**src/rtl/spi_flash_boot_loader.sv**
```systemverilog
// Boot loader: streams memsize bytes from SPI flash (one READ burst) into RAM over a
// Wishbone write port, holding the CPU in reset until the copy completes.
module spi_flash_boot_loader #(
  parameter int unsigned memsize      = 2048,
  parameter logic [23:0] FLASH_OFFSET = 24'h100000,
  parameter int unsigned SCK_DIV      = 2,
  localparam int unsigned AW          = (memsize > 4) ? $clog2(memsize / 4) : 1
) (
  input  logic          i_clk,
  input  logic          i_rst,
  input  logic          i_flash_miso,
  output logic          o_flash_sck,
  output logic          o_flash_ss,
  output logic          o_flash_mosi,
  output logic [AW-1:0] o_wb_adr,
  output logic [31:0]   o_wb_dat,
  output logic [3:0]    o_wb_sel,
  output logic          o_wb_we,
  output logic          o_wb_cyc,
  input  logic          i_wb_ack,
  output logic          o_cpu_rst,
  output logic          o_done
);

  localparam int unsigned NWORDS = memsize / 4;
  localparam int unsigned DIVW   = (SCK_DIV > 1) ? $clog2(SCK_DIV) : 1;

  typedef enum logic [2:0] {StIdle, StCmd, StAddr, StData, StWrite, StDone} state_t;

  state_t        r_state, w_state_next;
  logic [DIVW-1:0] r_div;
  logic          r_sck, r_ss, r_mosi, r_cyc, r_cpu_rst, r_done;
  logic [5:0]    r_bit;
  logic [31:0]   r_tx, r_rx, r_dat;
  logic [AW-1:0] r_adr;
  logic [AW:0]   r_word;

  logic          w_spi_active, w_div_wrap, w_rise, w_fall, w_field_end, w_ack, w_last_word;
  logic [5:0]    w_field_len;

  assign w_spi_active = (r_state == StCmd) || (r_state == StAddr) || (r_state == StData);
  assign w_div_wrap   = w_spi_active && (r_div == DIVW'(SCK_DIV - 1));
  assign w_rise       = w_div_wrap && !r_sck;
  assign w_fall       = w_div_wrap && r_sck;
  assign w_ack        = r_cyc && i_wb_ack;
  assign w_last_word  = (r_word == (AW + 1)'(NWORDS - 1));

  always_comb begin
    w_field_len = 6'd32;
    case (r_state)
      StCmd:   w_field_len = 6'd8;
      StAddr:  w_field_len = 6'd24;
      default: w_field_len = 6'd32;
    endcase
  end

  // Fields end on the falling SCK after their last rising edge, so SCK is low on exit
  assign w_field_end = w_fall && (r_bit == w_field_len);

  always_comb begin
    w_state_next = r_state;
    case (r_state)
      StIdle:  w_state_next = StCmd;
      StCmd:   if (w_field_end) w_state_next = StAddr;
      StAddr:  if (w_field_end) w_state_next = StData;
      StData:  if (w_field_end) w_state_next = StWrite;
      StWrite: if (w_ack) w_state_next = w_last_word ? StDone : StData;
      default: w_state_next = StDone;
    endcase
  end

  always_ff @(posedge i_clk) begin
    if (!i_rst) r_state <= StIdle;
    else        r_state <= w_state_next;
  end

  always_ff @(posedge i_clk) begin
    if (!i_rst) begin
      r_div     <= '0;
      r_sck     <= 1'b0;
      r_ss      <= 1'b1;
      r_mosi    <= 1'b0;
      r_cyc     <= 1'b0;
      r_cpu_rst <= 1'b1;
      r_done    <= 1'b0;
      r_bit     <= '0;
      r_tx      <= '0;
      r_rx      <= '0;
      r_dat     <= '0;
      r_adr     <= '0;
      r_word    <= '0;
    end else begin
      if (!w_spi_active || w_div_wrap) r_div <= '0;
      else                             r_div <= r_div + 1'b1;
      if (w_div_wrap) r_sck <= !r_sck;

      if (w_field_end) r_bit <= '0;
      else if (w_rise) r_bit <= r_bit + 6'd1;

      if (w_rise && (r_state == StData)) r_rx <= {r_rx[30:0], i_flash_miso};

      // Command and address share one shifter; the MSB of 0x03 is 0
      if (r_state == StIdle) begin
        r_ss   <= 1'b0;
        r_tx   <= {8'h03, FLASH_OFFSET};
        r_mosi <= 1'b0;
      end else if (w_fall) begin
        r_tx   <= {r_tx[30:0], 1'b0};
        r_mosi <= r_tx[30];
      end

      if ((r_state == StData) && w_field_end) begin
        r_cyc <= 1'b1;
        r_adr <= r_word[AW-1:0];
        r_dat <= {r_rx[7:0], r_rx[15:8], r_rx[23:16], r_rx[31:24]};
      end

      if (w_ack) begin
        r_cyc  <= 1'b0;
        r_word <= r_word + 1'b1;
        if (w_last_word) begin
          r_ss      <= 1'b1;
          r_cpu_rst <= 1'b0;
          r_done    <= 1'b1;
        end
      end
    end
  end

  assign o_flash_sck  = r_sck;
  assign o_flash_ss   = r_ss;
  assign o_flash_mosi = r_mosi;
  assign o_wb_adr     = r_adr;
  assign o_wb_dat     = r_dat;
  assign o_wb_sel     = {4{r_cyc}};
  assign o_wb_we      = r_cyc;
  assign o_wb_cyc     = r_cyc;
  assign o_cpu_rst    = r_cpu_rst;
  assign o_done       = r_done;

endmodule

```
**config.mk**
```make
export PLATFORM = ihp-sg13g2
export DESIGN_NAME = spi_flash_boot_loader
export DESIGN_NICKNAME = d
export VERILOG_FILES = /design/src/rtl/spi_flash_boot_loader.sv
export SDC_FILE = /design/constraint.sdc
export NUM_CORES = 1
export LEC_CHECK = 0
export ABC_AREA = 1
export BUFFER_PORTS_ARGS = -buffer_cell sg13g2_buf_2
export CAP_MARGIN = 20
export CORE_AREA = 20 20 122 201
export CTS_BUF_LIST = sg13g2_buf_4 sg13g2_buf_8
export DETAILED_ROUTE_END_ITERATION = 10
export DIE_AREA = 0 0 142 221
export GPL_ROUTABILITY_DRIVEN = 0
export PLACE_DENSITY = 0.68
export SLEW_MARGIN = 25
export SYNTH_ARGS = -nofsm -noshare
export SYNTH_HDL_FRONTEND = slang
export SYNTH_SLANG_ARGS = --single-unit
export TNS_END_PERCENT = 10
```
**constraint.sdc**
```tcl
create_clock -name i_clk -period 1.8 [get_ports i_clk]
set_input_delay 0.27 -clock i_clk [delete_from_list [all_inputs] [get_ports i_clk]]
set_output_delay 0.27 -clock i_clk [all_outputs]
set_load 0.03 [all_outputs]
```
==> results of run 1 <==
## worst min-delay path, delay by kind of cell
| family | cells | cell delay [ns] |
|---|---|---|
| buf+inv | 2 | 0.09 |
| compound gates | 1 | 0.05 |
## registers in the layout, indices dropped and copies added, names as in the netlist, 3 cells and up
register	cells
o_wb_dat	32
r_rx	32
o_wb_adr	9
r_word	10
r_state	3
r_tx	11
r_bit	6
## layer usage
metal   global-route usage  wire [um]  up-vias
Metal2               0.176       8430     1446
Metal3              0.0820       4850       20
Metal1                   -          -     2056
Metal5                   0          0        -
Metal4                   0        126        0
## power by group through the flow
stage	Clock (mW)	Sequential (mW)	Combinational [mW]
4_1_cts	1.29	3.46	0.314
3_3_place_gp	0	3.49	0.301
5_1_grt	1.37	3.46	0.361
2_1_floorplan	0	3.49	0.239
3_5_place_dp	0	3.49	0.313
6_report	1.24	3.46	0.314
## final cells by class
type                            count  area (um2)
Multi-Input combinational cell    275        2430
Fill cell                        1015        7650
Clock buffer                       17         401
Timing Repair Buffer              101         840
Inverter                          101         550
Tie cell                          110         798
Clock inverter                      2        10.9
Sequential cell                   110        5390
## layout by cell type, fill, tap and decap left out, drive strengths merged
cell / instances
xnor2: 2
and2: 1
o21ai: 84
nand3: 6
nor2: 28
a21o: 1
nor3: 22
nor4: 1
a221oi: 1
buf: 118
a21oi: 92
a22oi: 1
nor2b: 7
dfrbpq: 110
nand2b: 1
tiehi: 110
nand2: 28
inv: 103
## worst paths after layout
check	start	to	slack, ns	depth (start not counted)
hold / removal	i_flash_miso	r_rx[0]	0.21	3
setup / recovery	r_state[0]	o_wb_dat[9]	0.30	10
setup reg to reg	r_state[0]	o_wb_dat[9]	0.30	10
hold reg to reg	r_div	r_div	0.27	1
## cells by family (layout without fill, tap and decap cells)
logic type | count (synthesis) | in the layout | synth area share
compound gates | 179 | 179 | 0.185
buf+inv | 136 | 221 | 0.116
flops | 110 | 110 | 0.609
simple gates | 94 | 94 | 0.0871
xor+xnor | 2 | 2 | 0.00328
other cells | 1 | 110 | 0.000820
==> flow_summary.json, run 1 <==
{
  "maxCapViolCount": 0,
  "diodes": 0,
  "numCtsBuffers": 17,
  "vias": 3522,
  "seqPwrFrac": 0.690,
  "drive_gt1_frac": 0.112,
  "cts_tree": "done",
  "fin_tns_setup_ns": 0,
  "hold_class": "in -> reg",
  "placed_area_um2": 10000,
  "hold_viol": 0,
  "power.internal_mw": 4.21,
  "ys_types": 25,
  "slew_viol_final": 0,
  "clkLatencyLatePin_ns": 0.23,
  "start_kind": "flip-flop",
  "outcome": "finished, violations left",
  "fp.dieH_um": 221,
  "drt_iter0_drc": 126,
  "p_sw_frac": 0.160,
  "fin_skew_ns": 0.00469,
  "drtPass1Iterations": 4,
  "synth_area_leaders": "dfrbpq_1 61%, a21oi_1 9.4%, o21ai_1 8.6%, inv_1 6.2%, nand2_1 2.2%",
  "synthesis.area_um2": 8850,
  "ir_worst_vdd_uv": 5500,
  "tap_cells": 0,
  "port_buffers": 55,
  "root_buffer": "buf_8",
  "synth_top_cell_area_share": 0.609,
  "yosysTopAreaCell": "dfrbpq_1",
  "drv_fanout": 1,
  "power_frac_comb": 0.063,
  "worst_path_largest_cell_delay_ns": 0.22,
  "yosysMostFrequentCell": "dfrbpq_1",
  "postCtsHoldBufs": 0,
  "setup_ws_ns": 0.303,
  "path_max_fanout": 8,
  "synthCells": 522,
  "cp_top_family": "simple AND/OR/NAND/NOR gates",
  "violations": "max-fanout violations",
  "routed_wl_um": 13400,
  "rsz0062_at_grt": "false",
  "crit_chain": "nor2_2, nor3_2, nand3_1, nor2_1, nand3_1, buf_1, buf_2, buf_1, o21ai_1, a21oi_1",
  "initial_utilization": 0.490,
  "finalPower_mw": 5.02,
  "pre_cts_slack_ns": 0.311,
  "cts_setup_buffers": 0,
  "yosysWarningCount": 1,
  "overflow": 0,
  "path_clk_slew_ns": 0.03,
  "dieArea_um2": 31400,
  "yosys_most_used_dff": "dfrbpq_1",
  "ctsLongestPathBuffers": 2,
  "relSlewSlack": 0.899,
  "rows": 47,
  "power_frac_clock": 0.248,
  "hold_slack_ns": 0.211,
  "stdcell_count": 716,
  "grt_pass1_wl_um": 21800,
  "fin_crit_sh": 0.832,
  "ctsResizeCount": 0,
  "synth.ff_latch_count": 110,
  "tightest_slew_ns": 0.254,
  "fin_area_um2": 10400,
  "nNetsFinal": 720,
  "pin_count": 56,
  "drc": 0,
  "antenna_found_initial": 0,
  "setup_viol": 0,
  "post-route-util": 0.577,
  "htree_levels": 4,
  "p_per_area_nw_per_um2": 481,
  "p_switching_mw": 0.804,
  "power_leakage_nw": 515,
  "crit_buf_inv": 3,
  "route.detailed.wl_per_inst_um": 18.7,
  "cp.required_ns": 1.91,
  "first_global_vias": 3571,
  "syn_avg_cell_area_um2": 17.0,
  "dp_cells": 697,
  "coreArea_um2": 18100,
  "antenna_left": 0,
  "syn2layout_area_growth_pct": 17.7,
  "grt_usage": 0.0618,
  "endpoint_kind": "flip-flop",
  "cpMaxStageDelayCell": "dfrbpq_1",
  "die_w_um": 142,
  "min_period_ns": 1.50,
  "dp_hpwl_um": 10700,
  "grt_max_degree": 17,
  "setup.worst_path.class": "reg -> reg",
  "cp.arrival_ns": 1.60,
  "post_drt_via_cell_ratio": 4.92,
  "seq_area_frac_synth": 0.609,
  "fmax_ghz": 0.668,
  "numClockSinks": 110,
  "synth_common_cells": "110 x dfrbpq_1, 101 x inv_1, 92 x a21oi_1, 84 x o21ai_1, 27 x nand2_1"
}
Power figures use the tool's default switching activity.
==> run 2, diff against run 1 <==
--- a/config.mk
+++ b/config.mk
@@ -5,15 +5,15 @@
 export SDC_FILE = /design/constraint.sdc
 export NUM_CORES = 1
 export LEC_CHECK = 0
-export ABC_AREA = 1
+export ABC_AREA = 0
 export BUFFER_PORTS_ARGS = -buffer_cell sg13g2_buf_2
 export CAP_MARGIN = 20
-export CORE_AREA = 20 20 122 201
+export CORE_AREA = 20 20 128 210
 export CTS_BUF_LIST = sg13g2_buf_4 sg13g2_buf_8
 export DETAILED_ROUTE_END_ITERATION = 10
-export DIE_AREA = 0 0 142 221
+export DIE_AREA = 0 0 148 230
 export GPL_ROUTABILITY_DRIVEN = 0
-export PLACE_DENSITY = 0.68
+export PLACE_DENSITY = 0.67
 export SLEW_MARGIN = 25
 export SYNTH_ARGS = -nofsm -noshare
 export SYNTH_HDL_FRONTEND = slang
==> constraint.sdc (replaced) <==
create_clock -name i_clk -period 1.45 [get_ports i_clk]
set_input_delay 0.2175 -clock i_clk [delete_from_list [all_inputs] [get_ports i_clk]]
set_output_delay 0.2175 -clock i_clk [all_outputs]
set_load 0.03 [all_outputs]
==> run 2 against run 1 <==
  * The run still ends with max-fanout violations unresolved
  * Maximum frequency is 11% higher
  * Sequential share of layout area is 4.7 points lower
  * Non-clock buffer count is 13 higher
  * Via count is 5.3% higher
  * Clock power is 24% higher
  * Critical path depth is 3 lower
  * Critical endpoint is now o_wb_dat[27]
  * Largest cell class unchanged
==> flow_summary.json, run 2 <==
{
  "outcome": "finished, violations left",
  "violations": "max-fanout violations",
  "drtPass1Iterations": 4,
  "hold_viol": 0,
  "diodes": 0,
  "cts_tree": "done",
  "numClockSinks": 110,
  "numCtsBuffers": 17,
  "seqPwrFrac": 0.711,
  "nNetsFinal": 731,
  "start_kind": "flip-flop",
  "cp_top_family": "simple AND/OR/NAND/NOR gates",
  "grt_max_degree": 17,
  "r2r-end": "o_wb_dat[27]",
  "drv_fanout": 1,
  "stdcell_count": 727,
  "drt_iter0_drc": 144,
  "pin_count": 56,
  "tightest_slew_ns": 0.431,
  "grt_pass1_wl_um": 24100,
  "post_drt_via_cell_ratio": 5.10,
  "dp_hpwl_um": 11700,
  "fin_skew_ns": 0.00594,
  "placed_area_um2": 11000,
  "r2r-start": "r_state[0]",
  "cp.required_ns": 1.56,
  "maxCapViolCount": 0,
  "final_cell_mix": "110 x dfrbpq_1, 110 x tiehi, 83 x and2_1",
  "antenna_left": 0,
  "endpoint": "o_wb_dat[27]",
  "grt_usage": 0.0629,
  "setup.worst_path.class": "reg -> reg",
  "power_frac_clock": 0.266,
  "postCtsHoldBufs": 0,
  "crit_buf_inv": 2,
  "synthesis.area_um2": 9870,
  "syn2layout_area_growth_pct": 16.1,
  "synth_common_cells": "110 x dfrbpq_1, 83 x and2_1, 57 x nand2_1, 47 x a21oi_1, 40 x mux2_1",
  "port_buffers": 55,
  "die_w_um": 148,
  "cts_setup_buffers": 0,
  "crit_cells": 7,
  "startpoint": "r_state[0]",
  "path_clk_slew_ns": 0.03,
  "tap_cells": 0,
  "ctsLongestPathBuffers": 2,
  "hold_class": "in -> reg",
  "ys_types": 36,
  "yosys_most_used_dff": "dfrbpq_1",
  "pre_cts_slack_ns": 0.101,
  "ctsResizeCount": 0,
  "root_buffer": "buf_8",
  "rows": 49,
  "post-route-util": 0.575,
  "power_frac_comb": 0.022,
  "antenna_found_initial": 0,
  "setup_viol": 0,
  "fp.dieH_um": 230,
  "cpMaxStageDelayCell": "dfrbpq_1",
  "fin_tns_setup_ns": 0,
  "finalPower_mw": 5.79,
  "drc": 0,
  "vias": 3710,
  "min_period_ns": 1.35,
  "first_global_vias": 3970,
  "synth.ff_latch_count": 110,
  "syn_avg_cell_area_um2": 18.6,
  "power_leakage_nw": 582,
  "worst_path_largest_cell_delay_ns": 0.21,
  "dp_cells": 708,
  "ir_worst_vdd_uv": 6610,
  "routed_wl_um": 14700,
  "setup_ws_ns": 0.0954,
  "synth_top_cell_area_share": 0.546,
  "fillers": 1072,
  "yosysWarningCount": 1,
  "crit_chain": "nand2b_2, o21ai_1, a221oi_1, nor4_2, buf_4, buf_4, mux2_1",
  "p_switching_mw": 0.782,
  "dieArea_um2": 34000,
  "hold_slack_ns": 0.166,
  "power.internal_mw": 5.00,
  "yosysTopAreaCell": "dfrbpq_1",
  "fmax_ghz": 0.738,
  "route.detailed.wl_per_inst_um": 20.3,
  "p_per_area_nw_per_um2": 505,
  "synth_area_leaders": "dfrbpq_1 55%, and2_1 7.6%, mux2_1 7.4%, a21oi_1 4.3%, nand2_1 4.2%",
  "critical_path.most_common_cell": "buf_4",
  "reg2reg_depth": 7,
  "coreArea_um2": 19900,
  "rsz0062_at_grt": "false",
  "fin_area_um2": 11500,
  "ff2ff_setup_slack_ns": 0.1,
  "htree_levels": 4,
  "clkLatencyLatePin_ns": 0.23,
  "endpoint_kind": "flip-flop",
  "path_max_fanout": 8,
  "relSlewSlack": 0.828,
  "slew_viol_final": 0,
  "seq_area_frac_synth": 0.546,
  "overflow": 0,
  "drive_gt1_frac": 0.138,
  "initial_utilization": 0.496,
  "fin_crit_sh": 0.934,
  "p_sw_frac": 0.135,
  "yosysMostFrequentCell": "dfrbpq_1",
  "cp.arrival_ns": 1.47,
  "synthCells": 530
}
[run 2: changes by cell type after synthesis, sizes merged, moves of 6 or more]
cell	before	now
xor2	0	7
mux2	0	42
inv	101	11
nor2b	7	1
a21oi	92	47
o21ai	84	7
nand2b	1	41
buf	35	41
nand2	28	58
xnor2	2	9
and2	1	83
nor2	28	21
[run 2: layout make-up]
type	count	area (um2)	share of cell area
sequential	110	5390	0.470
multi-input combinational	363	3730	0.326
timing repair buffer	114	1070	0.0933
tie	110	798	0.0697
clock buffer	17	401	0.0350
inverter	11	59.9	0.00522
clock inverter	2	10.9	0.000950
[run 2: kinds of logic after synthesis]
group           Yosys count  share of synthesized area
simple gates            249                      0.225
flops                   110                      0.546
compound gates           56                     0.0524
buf+inv                  56                     0.0755
mux                      42                     0.0775
xor+xnor                 16                     0.0235
other cells               1                   0.000735
[run 2: how the worst min path moves through the flow]
stage | end | depth (start not counted) | from
CTS | r_rx[0] | 3 | i_flash_miso
global placement | r_div | 1 | r_div
detailed placement | r_div | 1 | r_div
floorplan | r_div | 1 | r_div
finish | r_rx[0] | 3 | i_flash_miso
global route | r_rx[0] | 3 | i_flash_miso
[run 2: worst min-delay path, stage by stage]
cell and delay [ns]:
buf_2 0.06, nand2_1 0.03, a21oi_1 0.05
[run 2: power groups by stage]
stage | Sequential, mW | Combinational, mW | Clock (mW)
after floorplan | 4.16 | 0.0984 | 0
after global placement | 4.16 | 0.123 | 0
after detailed placement | 4.16 | 0.125 | 0
after CTS | 4.12 | 0.125 | 1.59
after global routing | 4.11 | 0.148 | 1.69
final | 4.12 | 0.128 | 1.54
[run 2: layer usage]
metal | wire length, um | track usage | vias to the layer above
Metal1 | - | - | 2103
Metal2 | 8670 | 0.174 | 1554
Metal3 | 5790 | 0.0882 | 53
Metal4 | 278 | 0.000689 | 0
Metal5 | 0 | 0 | -
